**src/rtl/seq_pattern_tx.sv**
```systemverilog
// rtl/seq_pattern_tx.sv - serial bit-pattern transmitter, MSB-first with repeat count and idle gaps
module seq_pattern_tx #(
    parameter int PAT_W = 4,
    parameter int CNT_W = 4
) (
    input  logic             clk,
    input  logic             rst,
    input  logic             start,
    input  logic [PAT_W-1:0] pattern,
    input  logic [CNT_W-1:0] reps,
    input  logic [CNT_W-1:0] gap,
    output logic             out,
    output logic             valid,
    output logic             frame,
    output logic             busy,
    output logic             done
);

    localparam int IDX_W = (PAT_W > 1) ? $clog2(PAT_W) : 1;
    localparam logic [IDX_W-1:0] IDX_TOP = IDX_W'(PAT_W - 1);

    typedef enum logic [1:0] {
        IDLE = 2'd0,
        SEND = 2'd1,
        GAP  = 2'd2,
        DONE = 2'd3
    } state_t;

    state_t           state, state_n;
    logic [PAT_W-1:0] shift_q, shift_n;
    logic [PAT_W-1:0] pat_q, pat_n;
    logic [IDX_W-1:0] idx_q, idx_n;
    logic [CNT_W-1:0] rep_q, rep_n;
    logic [CNT_W-1:0] gap_q, gap_n;
    logic [CNT_W-1:0] gcnt_q, gcnt_n;
    logic             out_n, valid_n, frame_n, busy_n, done_n;

    always_ff @(posedge clk or negedge rst) begin
        if (!rst) begin
            state   <= IDLE;
            shift_q <= '0;
            pat_q   <= '0;
            idx_q   <= '0;
            rep_q   <= '0;
            gap_q   <= '0;
            gcnt_q  <= '0;
            out     <= 1'b0;
            valid   <= 1'b0;
            frame   <= 1'b0;
            busy    <= 1'b0;
            done    <= 1'b0;
        end else begin
            state   <= state_n;
            shift_q <= shift_n;
            pat_q   <= pat_n;
            idx_q   <= idx_n;
            rep_q   <= rep_n;
            gap_q   <= gap_n;
            gcnt_q  <= gcnt_n;
            out     <= out_n;
            valid   <= valid_n;
            frame   <= frame_n;
            busy    <= busy_n;
            done    <= done_n;
        end
    end

    always_comb begin
        state_n = state;
        shift_n = shift_q;
        pat_n   = pat_q;
        idx_n   = idx_q;
        rep_n   = rep_q;
        gap_n   = gap_q;
        gcnt_n  = gcnt_q;
        case (state)
            IDLE: begin
                if (start) begin
                    pat_n   = pattern;
                    gap_n   = gap;
                    rep_n   = reps;
                    shift_n = pattern;
                    idx_n   = IDX_TOP;
                    state_n = (reps == '0) ? DONE : SEND;
                end
            end
            SEND: begin
                if (idx_q == '0) begin
                    // rep_q counts the repetition now finishing, so 1 means last
                    rep_n = rep_q - CNT_W'(1);
                    if (rep_q == CNT_W'(1)) begin
                        state_n = DONE;
                    end else if (gap_q == '0) begin
                        shift_n = pat_q;
                        idx_n   = IDX_TOP;
                    end else begin
                        state_n = GAP;
                        gcnt_n  = gap_q;
                    end
                end else begin
                    shift_n = shift_q << 1;
                    idx_n   = idx_q - IDX_W'(1);
                end
            end
            GAP: begin
                if (gcnt_q == CNT_W'(1)) begin
                    state_n = SEND;
                    shift_n = pat_q;
                    idx_n   = IDX_TOP;
                    gcnt_n  = '0;
                end else begin
                    gcnt_n = gcnt_q - CNT_W'(1);
                end
            end
            DONE: begin
                state_n = IDLE;
            end
            default: begin
                state_n = IDLE;
            end
        endcase
    end

    // Outputs are decoded from the next state so they leave the flops aligned with the state.
    always_comb begin
        out_n   = 1'b0;
        valid_n = 1'b0;
        frame_n = 1'b0;
        busy_n  = 1'b0;
        done_n  = 1'b0;
        case (state_n)
            SEND: begin
                out_n   = shift_n[PAT_W-1];
                valid_n = 1'b1;
                frame_n = (idx_n == IDX_TOP);
                busy_n  = 1'b1;
            end
            GAP:     busy_n = 1'b1;
            DONE:    done_n = 1'b1;
            default: ;
        endcase
    end

endmodule

```
**config.mk**
```make
export PLATFORM = asap7
export DESIGN_NAME = seq_pattern_tx
export DESIGN_NICKNAME = d
export VERILOG_FILES = /design/src/rtl/seq_pattern_tx.sv
export SDC_FILE = /design/constraint.sdc
export NUM_CORES = 1
export LEC_CHECK = 0
export BUFFER_PORTS_ARGS = -buffer_cell BUFx2_ASAP7_75t_R
export CAP_MARGIN = 20
export CORE_MARGIN = 1
export CORE_UTILIZATION = 54
export CORNER = BC
export CTS_CLUSTER_SIZE = 24
export DETAILED_ROUTE_END_ITERATION = 12
export GPL_TIMING_DRIVEN = 0
export HOLD_SLACK_MARGIN = 8.0
export PLACE_DENSITY = 0.84
export SLEW_MARGIN = 5
export SYNTH_ARGS = -nofsm -noshare
export SYNTH_HDL_FRONTEND = slang
export SYNTH_SLANG_ARGS = --single-unit
```
**constraint.sdc**
```tcl
# times in ps, capacitances in fF
create_clock -name clk -period 260 [get_ports clk]
set_input_delay 39 -clock clk [delete_from_list [all_inputs] [get_ports clk]]
set_output_delay 39 -clock clk [all_outputs]
set_load 2 [all_outputs]
```
==> metrics.csv, run 1 <==
stage;metric;value;unit
sta;FMAX;4860;MHz
layout;fillcell total;213;
critical_path;Worst Setup End Kind;flip-flop;
route;Initial DRC Count;46;
die;std cell rows;24;
logic_synthesis;synthesis-stage register bit count;28;
place;Port Buf Inserts;19;
logic_synthesis;Seq/Total Area, Yosys;45.0;%
global_route;vias in the first global route;1573;
clock_network;post-CTS sizing;0;
route;final WL;397;um
logic_synthesis;Syn Area/Cell;0.151;um^2
logic_synthesis;Netlist cell types;36;
place;Detail Placement HPWL;309;um
die;die width;8.61;um
global_route;GR Overflow Total;0;
run_status;status;complete, no violations;
sta;Period minus WS final;206;ps
logic_synthesis;Post-Syn Area;23.6;um^2
global_route;GRT Util Overall;6.76;%
pwr;power per cell area;7060;nW/um^2
route;Post-route DRC;0;
route;ANT nets after route;0;
place;Placement Setup Slack;59.0;ps
clock_network;Reg clk slew, reported paths;32;ps
critical_path;CP required;286;ps
route;DR pass1 iterations;3;
sta;Worst Tran Pin Value;90.6;ps
critical_path;reg-to-reg startpoint;state[1]$_DFF_PN0_;
sta;Final Hold Fails;0;
sta;setup TNS;0;ps
route;drt via density;6.42;
route;wire length per cell;1.57;um
clock_network;Max H-tree Level;1;
critical_path;critical path type;reg2reg;
clock_network;clock tree root driver cell;BUFx2;
critical_path;reg2reg end;shift_q[0]$_DFFE_PN0P_;
place;Placed Cells;250;
clock_network;clk sinks;28;
die;die area;74.1;um^2
route;Vias;1624;
pwr;VDD IR max;0.00185;V
clock_network;Setup Fix Bufs, Post-CTS;0;
sta;Min Hold Slack;11.0;ps
logic_synthesis;Syn Inst Count;156;
clock_network;CTS tree;done;
worst_hold_path;class of the worst hold path;in2async;
critical_path;reg-to-reg slack, setup;54;ps
place;gp weighted congestion;0.551;
critical_path;worst-path fanout max;10;
layout;Syn-to-layout area delta;17.7;%
logic_synthesis;Yosys warning total;1;
critical_path;FF-to-FF path depth;6;
sta;number of max-slew violations in the final report;0;
clock_network;worst skew pair latency;37;ps
layout;share of post-route cells with drive strength above 1;29.3;%
clock_network;clk buf depth;2;
pwr;total power;196;uW
sta;unrepaired setup endpoints after global routing;no;
critical_path;CP arrival;232;ps
die;chip height;8.61;um
die;Initial Util;55.7;%
sta;Slew HR;71.7;%
pwr;Lkg Pwr;16.6;nW
sta;post-route setup slack;54.1;ps
run;max_cap viols;0;
die;Core Box Area;42.3;um^2
layout;nets;222;
global_route;largest net degree at the start of global routing;29;
sta;period utilization;79.2;%
clock_network;hold_buf cts;0;
sta;final setup vio count;0;
clock_network;TritonCTS buffer count;3;
sta;Layout Skew;3.66;ps
global_route;first-pass GRT wire length;678;um
layout;Antenna Diode Count;0;
die;I/O pin count;20;
layout;non-filler instance count after layout;253;
critical_path;Critical Path Start Type;flip-flop;
-- final cells by class --
class	instances	area, um^2	share of cell area, %
multi-input cells	103	11.4	41.0
well taps	48	1.40	5.04
clock buffers	3	0.219	0.788
inverters	19	0.875	3.15
tie cells	28	1.22	4.41
plain buffers	5	0.656	2.36
flip-flops and latches	28	10.6	38.2
repair buffers	19	1.39	4.99
-- how the worst max path moves through the flow --
stage               slack [ps]                      to  cells past startpoint          startpoint
floorplan                   70  shift_q[0]$_DFFE_PN0P_                      6  state[1]$_DFF_PN0_
global placement            57  shift_q[0]$_DFFE_PN0P_                      6  state[1]$_DFF_PN0_
detailed placement          59  shift_q[0]$_DFFE_PN0P_                      6  state[1]$_DFF_PN0_
CTS                         55  shift_q[0]$_DFFE_PN0P_                      6  state[1]$_DFF_PN0_
global route                48  shift_q[0]$_DFFE_PN0P_                      6  state[1]$_DFF_PN0_
finish                      54  shift_q[0]$_DFFE_PN0P_                      6  state[1]$_DFF_PN0_
-- cell usage after synthesis, drive strengths merged --
master	n	area (um^2)
OAI21	7	0.816
OA21	5	0.510
NAND3	2	0.452
OA22	1	0.146
AO22	1	0.131
XNOR2	2	0.321
AND4	6	0.656
OR5	1	0.117
OA221	1	0.233
AO31	1	0.233
AND2	7	0.612
OA31	1	0.219
NOR2	8	0.758
OR3	8	0.714
AND5	1	0.117
NAND2	13	1.25
OAI22	1	0.146
AO32	2	0.233
AOI21	6	0.700
OA211	4	0.467
DFFASRHQN	28	10.6
AND3	9	0.787
AOI22	5	0.729
INV	19	0.875
AO21	9	0.787
BUF	5	0.656
AO221	1	0.146
OR4	1	0.102
TIEHI	1	0.0437
-- kinds of logic (layout without fill, tap and decap cells) --
logic type	Yosys count	count (layout)	share of synthesized area [%]
AND/OR/NAND/NOR	56	56	23.6
AO/OA/AOI/OAI	45	45	23.3
other	1	28	0.186
buffers and inverters	24	46	6.49
XOR/XNOR	2	2	1.36
flip-flops	28	28	45.0
-- through the flow --
stage               util (%)  cell area, um^2
floorplan                  -             24.8
global route            65.6             27.8
global placement        65.0             27.5
finish                  65.6             27.8
detailed placement      65.0             27.5
CTS                     65.6             27.8
-- cell usage in the layout (no fill, tap or decap), types with 2 or more instances in the layout --
| master | count |
|---|---|
| XNOR2x2 | 2 |
| INVx2 | 3 |
| AOI21x1 | 6 |
| OA21x2 | 5 |
| NOR2x1 | 7 |
| DFFASRHQNx1 | 28 |
| AO32x1 | 2 |
| OA211x2 | 4 |
| BUFx6f | 4 |
| OAI21x1 | 7 |
| OR3x1 | 7 |
| AND4x1 | 3 |
| BUFx2 | 23 |
| AND4x2 | 3 |
| NAND2x2 | 2 |
| AND3x1 | 9 |
| AOI22x1 | 5 |
| TIEHIx1 | 28 |
| AND2x2 | 7 |
| INVx1 | 16 |
| AO21x1 | 9 |
| NAND2x1 | 11 |
-- sequential cells by signal (all words and copies together) (netlist names) --
name and count:
gap_q 4, gcnt_q 4, pat_q 4, rep_q 4, shift_q 3, idx_q 2, state 2, busy 1
done 1, frame 1, out 1, valid 1
-- per-layer routing --
| layer | share of wire (%) | routed length (um) | track usage [%] | up-vias |
|---|---|---|---|---|
| M7 | 0 | 0 | 0 | - |
| M6 | 0 | 0 | 0 | 0 |
| M5 | 1.5 | 6 | 1.67 | 0 |
| M4 | 7.3 | 29 | 1.37 | 7 |
| M3 | 52 | 205 | 14.2 | 96 |
| M2 | 39 | 155 | 15.4 | 903 |
| M1 | - | - | - | 618 |
-- power by group --
part	switching [mW]	leakage (nW)	internal, mW
sequential	0	3.40	0.122
combinational	0.00957	13.0	0.00406
clock	0.0443	0.130	0.0159
total	0.0539	16.6	0.142
-- critical path: stages, from the launching register on --
cell and delay, ps:
DFFASRHQNx1 53, BUFx6f 20, NAND3x2 14, OR5x1 40
OA221x2 30, AO31x2 23, AOI22x1 12
(Power assumes the default switching activity.)
==> run 2, diff against run 1 <==
--- a/config.mk
+++ b/config.mk
@@ -8,13 +8,13 @@
 export BUFFER_PORTS_ARGS = -buffer_cell BUFx2_ASAP7_75t_R
 export CAP_MARGIN = 20
 export CORE_MARGIN = 1
-export CORE_UTILIZATION = 54
+export CORE_UTILIZATION = 53
 export CORNER = BC
 export CTS_CLUSTER_SIZE = 24
 export DETAILED_ROUTE_END_ITERATION = 12
 export GPL_TIMING_DRIVEN = 0
 export HOLD_SLACK_MARGIN = 8.0
-export PLACE_DENSITY = 0.84
+export PLACE_DENSITY = 0.86
 export SLEW_MARGIN = 5
 export SYNTH_ARGS = -nofsm -noshare
 export SYNTH_HDL_FRONTEND = slang
==> constraint.sdc (replaced) <==
# times in ps, capacitances in fF
create_clock -name clk -period 187 [get_ports clk]
set_input_delay 28.05 -clock clk [delete_from_list [all_inputs] [get_ports clk]]
set_output_delay 28.05 -clock clk [all_outputs]
set_load 2 [all_outputs]
==> metrics.csv, run 2 (synthesized netlist as in run 1, its figures left out) <==
stage;metric;value;unit
critical_path;crit-path max cell delay;53;ps
sta;Final Hold Fails;0;
die;std cell rows;24;
die;Initial Util;54.8;%
sta;post-route setup slack;-5.75;ps
critical_path;CP startpoint;state[1]$_DFF_PN0_;
critical_path;reg2reg end;out$_DFF_PN0_;
critical_path;worst path bufs/invs;3;
critical_path;CP delay by family, top;simple AND/OR/NAND/NOR gates;
critical_path;reg-to-reg slack, setup;-6;ps
route;M2 Routed Length;165;um
clock_network;TritonCTS buffer count;3;
route;Post-route DRC;0;
clock_network;CTS tree;done;
layout;nets;253;
sta;Layout Skew;3.75;ps
global_route;GRT Util Overall;7.56;%
layout;commonest non-fill, non-tap cell in the layout;BUFx2;
layout;Syn-to-layout area delta;30.1;%
sta;FMAX;5190;MHz
critical_path;critical path type;reg2reg;
die;Core Box Area;43.0;um^2
die;die area;75.2;um^2
sta;setup TNS;-23.4;ps
sta;unrepaired setup endpoints after global routing;yes;
critical_path;Crit path depth;7;
place;Placed Cells;250;
die;die width;8.67;um
critical_path;worst-path fanout max;6;
layout;share of post-route cells with drive strength above 1;39.0;%
global_route;GR Overflow Total;0;
route;wire length per cell;1.57;um
sta;Period minus WS final;193;ps
pwr;power per cell area;9110;nW/um^2
route;Initial DRC Count;18;
critical_path;Worst Setup End Kind;flip-flop;
place;Detail Placement HPWL;311;um
worst_hold_path;class of the worst hold path;in2async;
global_route;first-pass GRT wire length;734;um
sta;period utilization;103;%
run_status;status;finished, violations left;
layout;most frequent cells in the layout;30 x BUFx2, 28 x DFFASRHQNx1, 28 x TIEHIx1;
critical_path;Worst path slowest cell;DFFASRHQNx1;
sta;number of max-slew violations in the final report;0;
pwr;VDD IR max;0.00263;V
die;I/O pin count;20;
run;max_cap viols;0;
sta;Worst Tran Pin Value;93.1;ps
layout;non-filler instance count after layout;284;
route;DR pass1 iterations;2;
sta;Min Hold Slack;8.92;ps
global_route;largest net degree at the start of global routing;29;
layout;Final Core Density;71.3;%
critical_path;critical path's most frequent cell;BUFx6f;
clock_network;Max H-tree Level;1;
clock_network;clk buf depth;2;
layout;Antenna Diode Count;0;
clock_network;worst skew pair latency;38;ps
route;routed wl M4;36;um
clock_network;clk sinks;28;
clock_network;clock tree root driver cell;BUFx2;
critical_path;reg-to-reg startpoint;state[1]$_DFF_PN0_;
sta;final setup vio count;8;
critical_path;CP arrival;220;ps
global_route;vias in the first global route;1635;
critical_path;critical path cell sequence;BUFx6f -> BUFx6f -> AND3x1 -> BUFx6f -> NOR2x2 -> NAND2x2 -> AND4x2;
run_status;failing checks;setup timing;
route;final WL;447;um
route;drt via density;6.09;
place;Port Buf Inserts;19;
place;gp weighted congestion;0.509;
critical_path;FF-to-FF path depth;7;
die;chip height;8.67;um
route;M3 Routed Length;234;um
pwr;Lkg Pwr;20.6;nW
route;ANT nets after route;0;
critical_path;Critical Path End;out$_DFF_PN0_;
sta;Slew HR;70.9;%
route;Vias;1729;
clock_network;Reg clk slew, reported paths;32;ps
critical_path;CP required;214;ps
critical_path;Critical Path Start Type;flip-flop;
[run 2: final cells by class]
cell class              count  area (um^2)
multi-input cells         103         11.4
clock buffers               3        0.219
repair buffers             50         4.21
well taps                  48         1.40
tie cells                  28         1.22
inverters                  19        0.889
flip-flops and latches     28         10.6
fillers                   214         12.4
plain buffers               5        0.671
[run 2: power by group]
part | internal (mW) | total [mW] | switching [mW] | leakage (nW)
Combinational | 0.00843 | 0.0228 | 0.0143 | 17.1
Sequential | 0.170 | 0.170 | 0 | 3.40
Clock | 0.0222 | 0.0870 | 0.0648 | 0.130
[run 2: worst reg2reg max path: stages (launching register included)]
cell and delay, ps:
DFFASRHQNx1 53, BUFx6f 18, BUFx6f 13, AND3x1 20, BUFx6f 17, NOR2x2 16, NAND2x2 18, AND4x2 27
[run 2: layer usage]
layer / share of wire, % / track usage (%)
M7: 0 / 0
M6: 0 / 0
M5: 2.5 / 2.49
M4: 8.1 / 1.84
M3: 52 / 15.8
M2: 37 / 16.4
[run 2: how the worst min path moves through the flow]
stage / start / to / depth (start not counted)
2_1_floorplan: rst / busy$_DFF_PN0_ / 0
3_3_place_gp: pat_q[1]$_DFFE_PN0P_ / pat_q[1]$_DFFE_PN0P_ / 1
3_5_place_dp: pat_q[0]$_DFFE_PN0P_ / pat_q[0]$_DFFE_PN0P_ / 1
4_1_cts: gap[0] / gap_q[0]$_DFFE_PN0P_ / 3
5_1_grt: gap[0] / gap_q[0]$_DFFE_PN0P_ / 3
6_report: rst / state[0]$_DFF_PN0_ / 2
[run 2: per-stage QoR]
step           cell area [um^2]  power (mW)  setup slack [ps]
2_1_floorplan              24.8       0.181           -0.0754
3_3_place_gp               27.5       0.194             -11.1
3_5_place_dp               27.5       0.194             -11.3
4_1_cts                    30.1       0.279             -5.03
5_1_grt                    30.7       0.286             -10.7
6_report                   30.7       0.280             -5.75
[run 2: timing repair]
action,CTS,global route
hold endpoints to repair,35,0
gates resized for setup,0,3
pin swaps,7,5
endpoints found under the setup margin,8,13
setup buffers,17,6
hold buffers,8,0
==> run 3, diff against run 2 <==
--- a/config.mk
+++ b/config.mk
@@ -5,6 +5,7 @@
 export SDC_FILE = /design/constraint.sdc
 export NUM_CORES = 1
 export LEC_CHECK = 0
+export ABC_AREA = 1
 export BUFFER_PORTS_ARGS = -buffer_cell BUFx2_ASAP7_75t_R
 export CAP_MARGIN = 20
 export CORE_MARGIN = 1
@@ -14,7 +15,7 @@
 export DETAILED_ROUTE_END_ITERATION = 12
 export GPL_TIMING_DRIVEN = 0
 export HOLD_SLACK_MARGIN = 8.0
-export PLACE_DENSITY = 0.86
+export PLACE_DENSITY = 0.88
 export SLEW_MARGIN = 5
 export SYNTH_ARGS = -nofsm -noshare
 export SYNTH_HDL_FRONTEND = slang
==> metrics.csv, run 3 <==
stage;metric;value;unit
critical_path;reg-to-reg startpoint;state[1]$_DFF_PN0_;
worst_hold_path;class of the worst hold path;in2reg;
route;Vias;1836;
run_status;status;finished, violations left;
clock_network;CTS tree;done;
layout;commonest non-fill, non-tap cell in the layout;BUFx2;
clock_network;clock tree root driver cell;BUFx2;
sta;period utilization;100;%
critical_path;critical path's most frequent cell;NOR2x2;
layout;fillcell total;246;
die;Initial Util;55.9;%
worst_hold_path;Min-Delay Endpoint;state[0]$_DFF_PN0_;
critical_path;worst path bufs/invs;4;
run;max_cap viols;0;
die;die width;9.07;um
critical_path;CP arrival;210;ps
place;gp weighted congestion;0.480;
pwr;Lkg Pwr;16.6;nW
sta;Final Hold Fails;0;
place;Detail Placement HPWL;324;um
route;drt via density;5.67;
critical_path;critical path cell sequence;BUFx6f -> INVx6 -> NOR2x2 -> INVx3 -> NOR2x2 -> INVx2 -> NOR2x2 -> NOR3x2 -> XOR2x2;
global_route;vias in the first global route;1698;
clock_network;worst skew pair latency;36;ps
route;Initial DRC Count;13;
die;std cell rows;25;
worst_hold_path;HP Start;start;
sta;Min Hold Slack;14.0;ps
layout;most frequent cells in the layout;33 x BUFx2, 29 x DFFASRHQNx1, 29 x TIEHIx1;
layout;storage element area;11.0;um^2
sta;Worst Tran Pin Value;94.1;ps
critical_path;CP required;210;ps
clock_network;clk sinks;29;
place;dpl cell area;30.6;um^2
layout;Syn-to-layout area delta;25.8;%
critical_path;reg-to-reg slack, setup;-0.02;ps
run_status;failing checks;setup timing;
sta;final setup vio count;1;
sta;Period minus WS final;187;ps
place;Port Buf Inserts;19;
logic_synthesis;synthesis-stage register bit count;29;
pwr;power per cell area;49000;nW/um^2
logic_synthesis;Syn Inst Count;199;
sta;number of max-slew violations in the final report;0;
sta;FMAX;5350;MHz
sta;post-route setup slack;-0.0170;ps
sta;unrepaired setup endpoints after global routing;yes;
die;Core Box Area;47.4;um^2
critical_path;reg2reg end;busy$_DFF_PN0_;
die;chip height;9.07;um
layout;Final Cell Area;33.3;um^2
layout;Antenna Diode Count;0;
critical_path;critical path type;reg2reg;
die;I/O pin count;20;
global_route;GR Overflow Total;0;
clock_network;Reg clk slew, reported paths;20;ps
critical_path;crit-path max cell delay;44;ps
logic_synthesis;Area contributors post-synth;DFFASRHQNx1 42%, NOR2x1 9.6%, NAND2x1 6.9%;
route;final WL;427;um
logic_synthesis;post-synth top area share;41.5;%
layout;Final Core Density;70.3;%
logic_synthesis;most instantiated cells after synthesis;29 x DFFASRHQNx1, 29 x INVx1, 29 x NOR2x1;
critical_path;Worst Setup End Kind;flip-flop;
pwr;total power;1.63;mW
route;Post-route DRC;0;
logic_synthesis;Netlist cell types;26;
global_route;largest net degree at the start of global routing;30;
logic_synthesis;dominant cell type by area after synthesis;DFFASRHQNx1;
layout;nets;289;
logic_synthesis;Synth Flop Type;DFFASRHQNx1;
worst_hold_path;hold path depth;3;
sta;Slew HR;70.6;%
sta;Layout Skew;3.10;ps
clock_network;clk buf depth;2;
logic_synthesis;Seq/Total Area, Yosys;41.5;%
global_route;first-pass GRT wire length;699;um
logic_synthesis;Post-Syn Area;26.5;um^2
logic_synthesis;Yosys warning total;1;
global_route;GRT Util Overall;6.98;%
clock_network;TritonCTS buffer count;5;
clock_network;Max H-tree Level;2;
logic_synthesis;Syn Area/Cell;0.133;um^2
critical_path;Worst path slowest cell;DFFASRHQNx1;
pwr;VDD IR max;0.0110;V
route;DR pass1 iterations;3;
critical_path;worst-path fanout max;5;
layout;share of post-route cells with drive strength above 1;31.8;%
logic_synthesis;FFs w/ async S/R, synth;100;%
critical_path;FF-to-FF path depth;9;
layout;area of the multi-input gates;13.8;um^2
die;die area;82.2;um^2
critical_path;Critical Path Start Type;flip-flop;
route;wire length per cell;1.32;um
route;ANT nets after route;0;
critical_path;CP delay by family, top;simple AND/OR/NAND/NOR gates;
run 3: cell types whose count changed in the layout (fill, tap and decap cells not counted), sizes merged, moves of 5 or more:
cell / previous run / this run
AND4: 6 / 0
AO21: 9 / 19
AOI21: 6 / 11
AOI22: 5 / 0
BUF: 58 / 50
INV: 19 / 34
NAND2: 13 / 23
NOR2: 8 / 33
OAI21: 7 / 13
OR3: 8 / 0
run 3: worst reg2reg max path: cells and delay by family (launching register included):
family | cells | stage delay (ps)
xor gates and xnor gates | 1 | 28
DFF | 1 | 44
and+or+nand+nor | 4 | 53
buffers and inverters | 4 | 49
run 3: kinds of logic after synthesis:
group / count (synthesis) / synth area share, %
AND/OR/NAND/NOR: 78 / 29.2
AO/OA/AOI/OAI: 52 / 20.8
other: 1 / 0.165
buffers and inverters: 37 / 7.05
flip-flops: 29 / 41.5
XOR/XNOR: 2 / 1.21
run 3: worst max-delay path by stage:
stage | startpoint | endpoint | slack (ps) | depth (start not counted)
floorplan | state[1]$_DFF_PN0_ | busy$_DFF_PN0_ | -6 | 8
global placement | state[1]$_DFF_PN0_ | busy$_DFF_PN0_ | -16 | 5
detailed placement | state[1]$_DFF_PN0_ | busy$_DFF_PN0_ | -20 | 5
CTS | gap_q[1]$_DFFE_PN0P_ | busy$_DFF_PN0_ | -1 | 7
global route | state[1]$_DFF_PN0_ | busy$_DFF_PN0_ | -6 | 9
finish | state[1]$_DFF_PN0_ | busy$_DFF_PN0_ | -0.02 | 9
run 3: repair_timing:
item                       in CTS  in global routing
hold buffers                    6                  0
hold endpoints to repair       34                  0
setup buffers                   6                  9
pin swaps                       2                  2
gates resized for setup         3                  4
setup endpoints to repair      22                  7
run 3: power by group:
part | switching, mW | internal (mW)
logic | 0.577 | 0.441
registers | 0.0937 | 0.378
clock network | 0.0756 | 0.0666
run 3: stage by stage:
stage	setup TNS (ps)	instances	setup WS (ps)
2_1_floorplan	-8.31	227	-6.26
3_3_place_gp	-101	296	-16.3
3_5_place_dp	-147	296	-19.7
4_1_cts	-1.08	315	-1.08
5_1_grt	-12.8	324	-5.61
6_report	-0.0170	324	-0.0170
run 3: layout make-up:
cell class	instances	share of cell area, %
flip-flops and latches	29	33.0
inverters	34	4.95
repair buffers	40	9.76
tie cells	29	3.81
multi-input cells	132	41.5
clock buffers	7	1.84
well taps	50	4.38
plain buffers	3	0.788
run 3: metal layers:
metal  vias up  global-route usage (%)  routed length (um)
M1         744                       -                   -
M2         991                    14.2                 150
M3          86                    14.5                 226
M4          15                    1.65                  32
M5           0                    3.68                  17
M6           0                       0                   0
M7           -                       0                   0
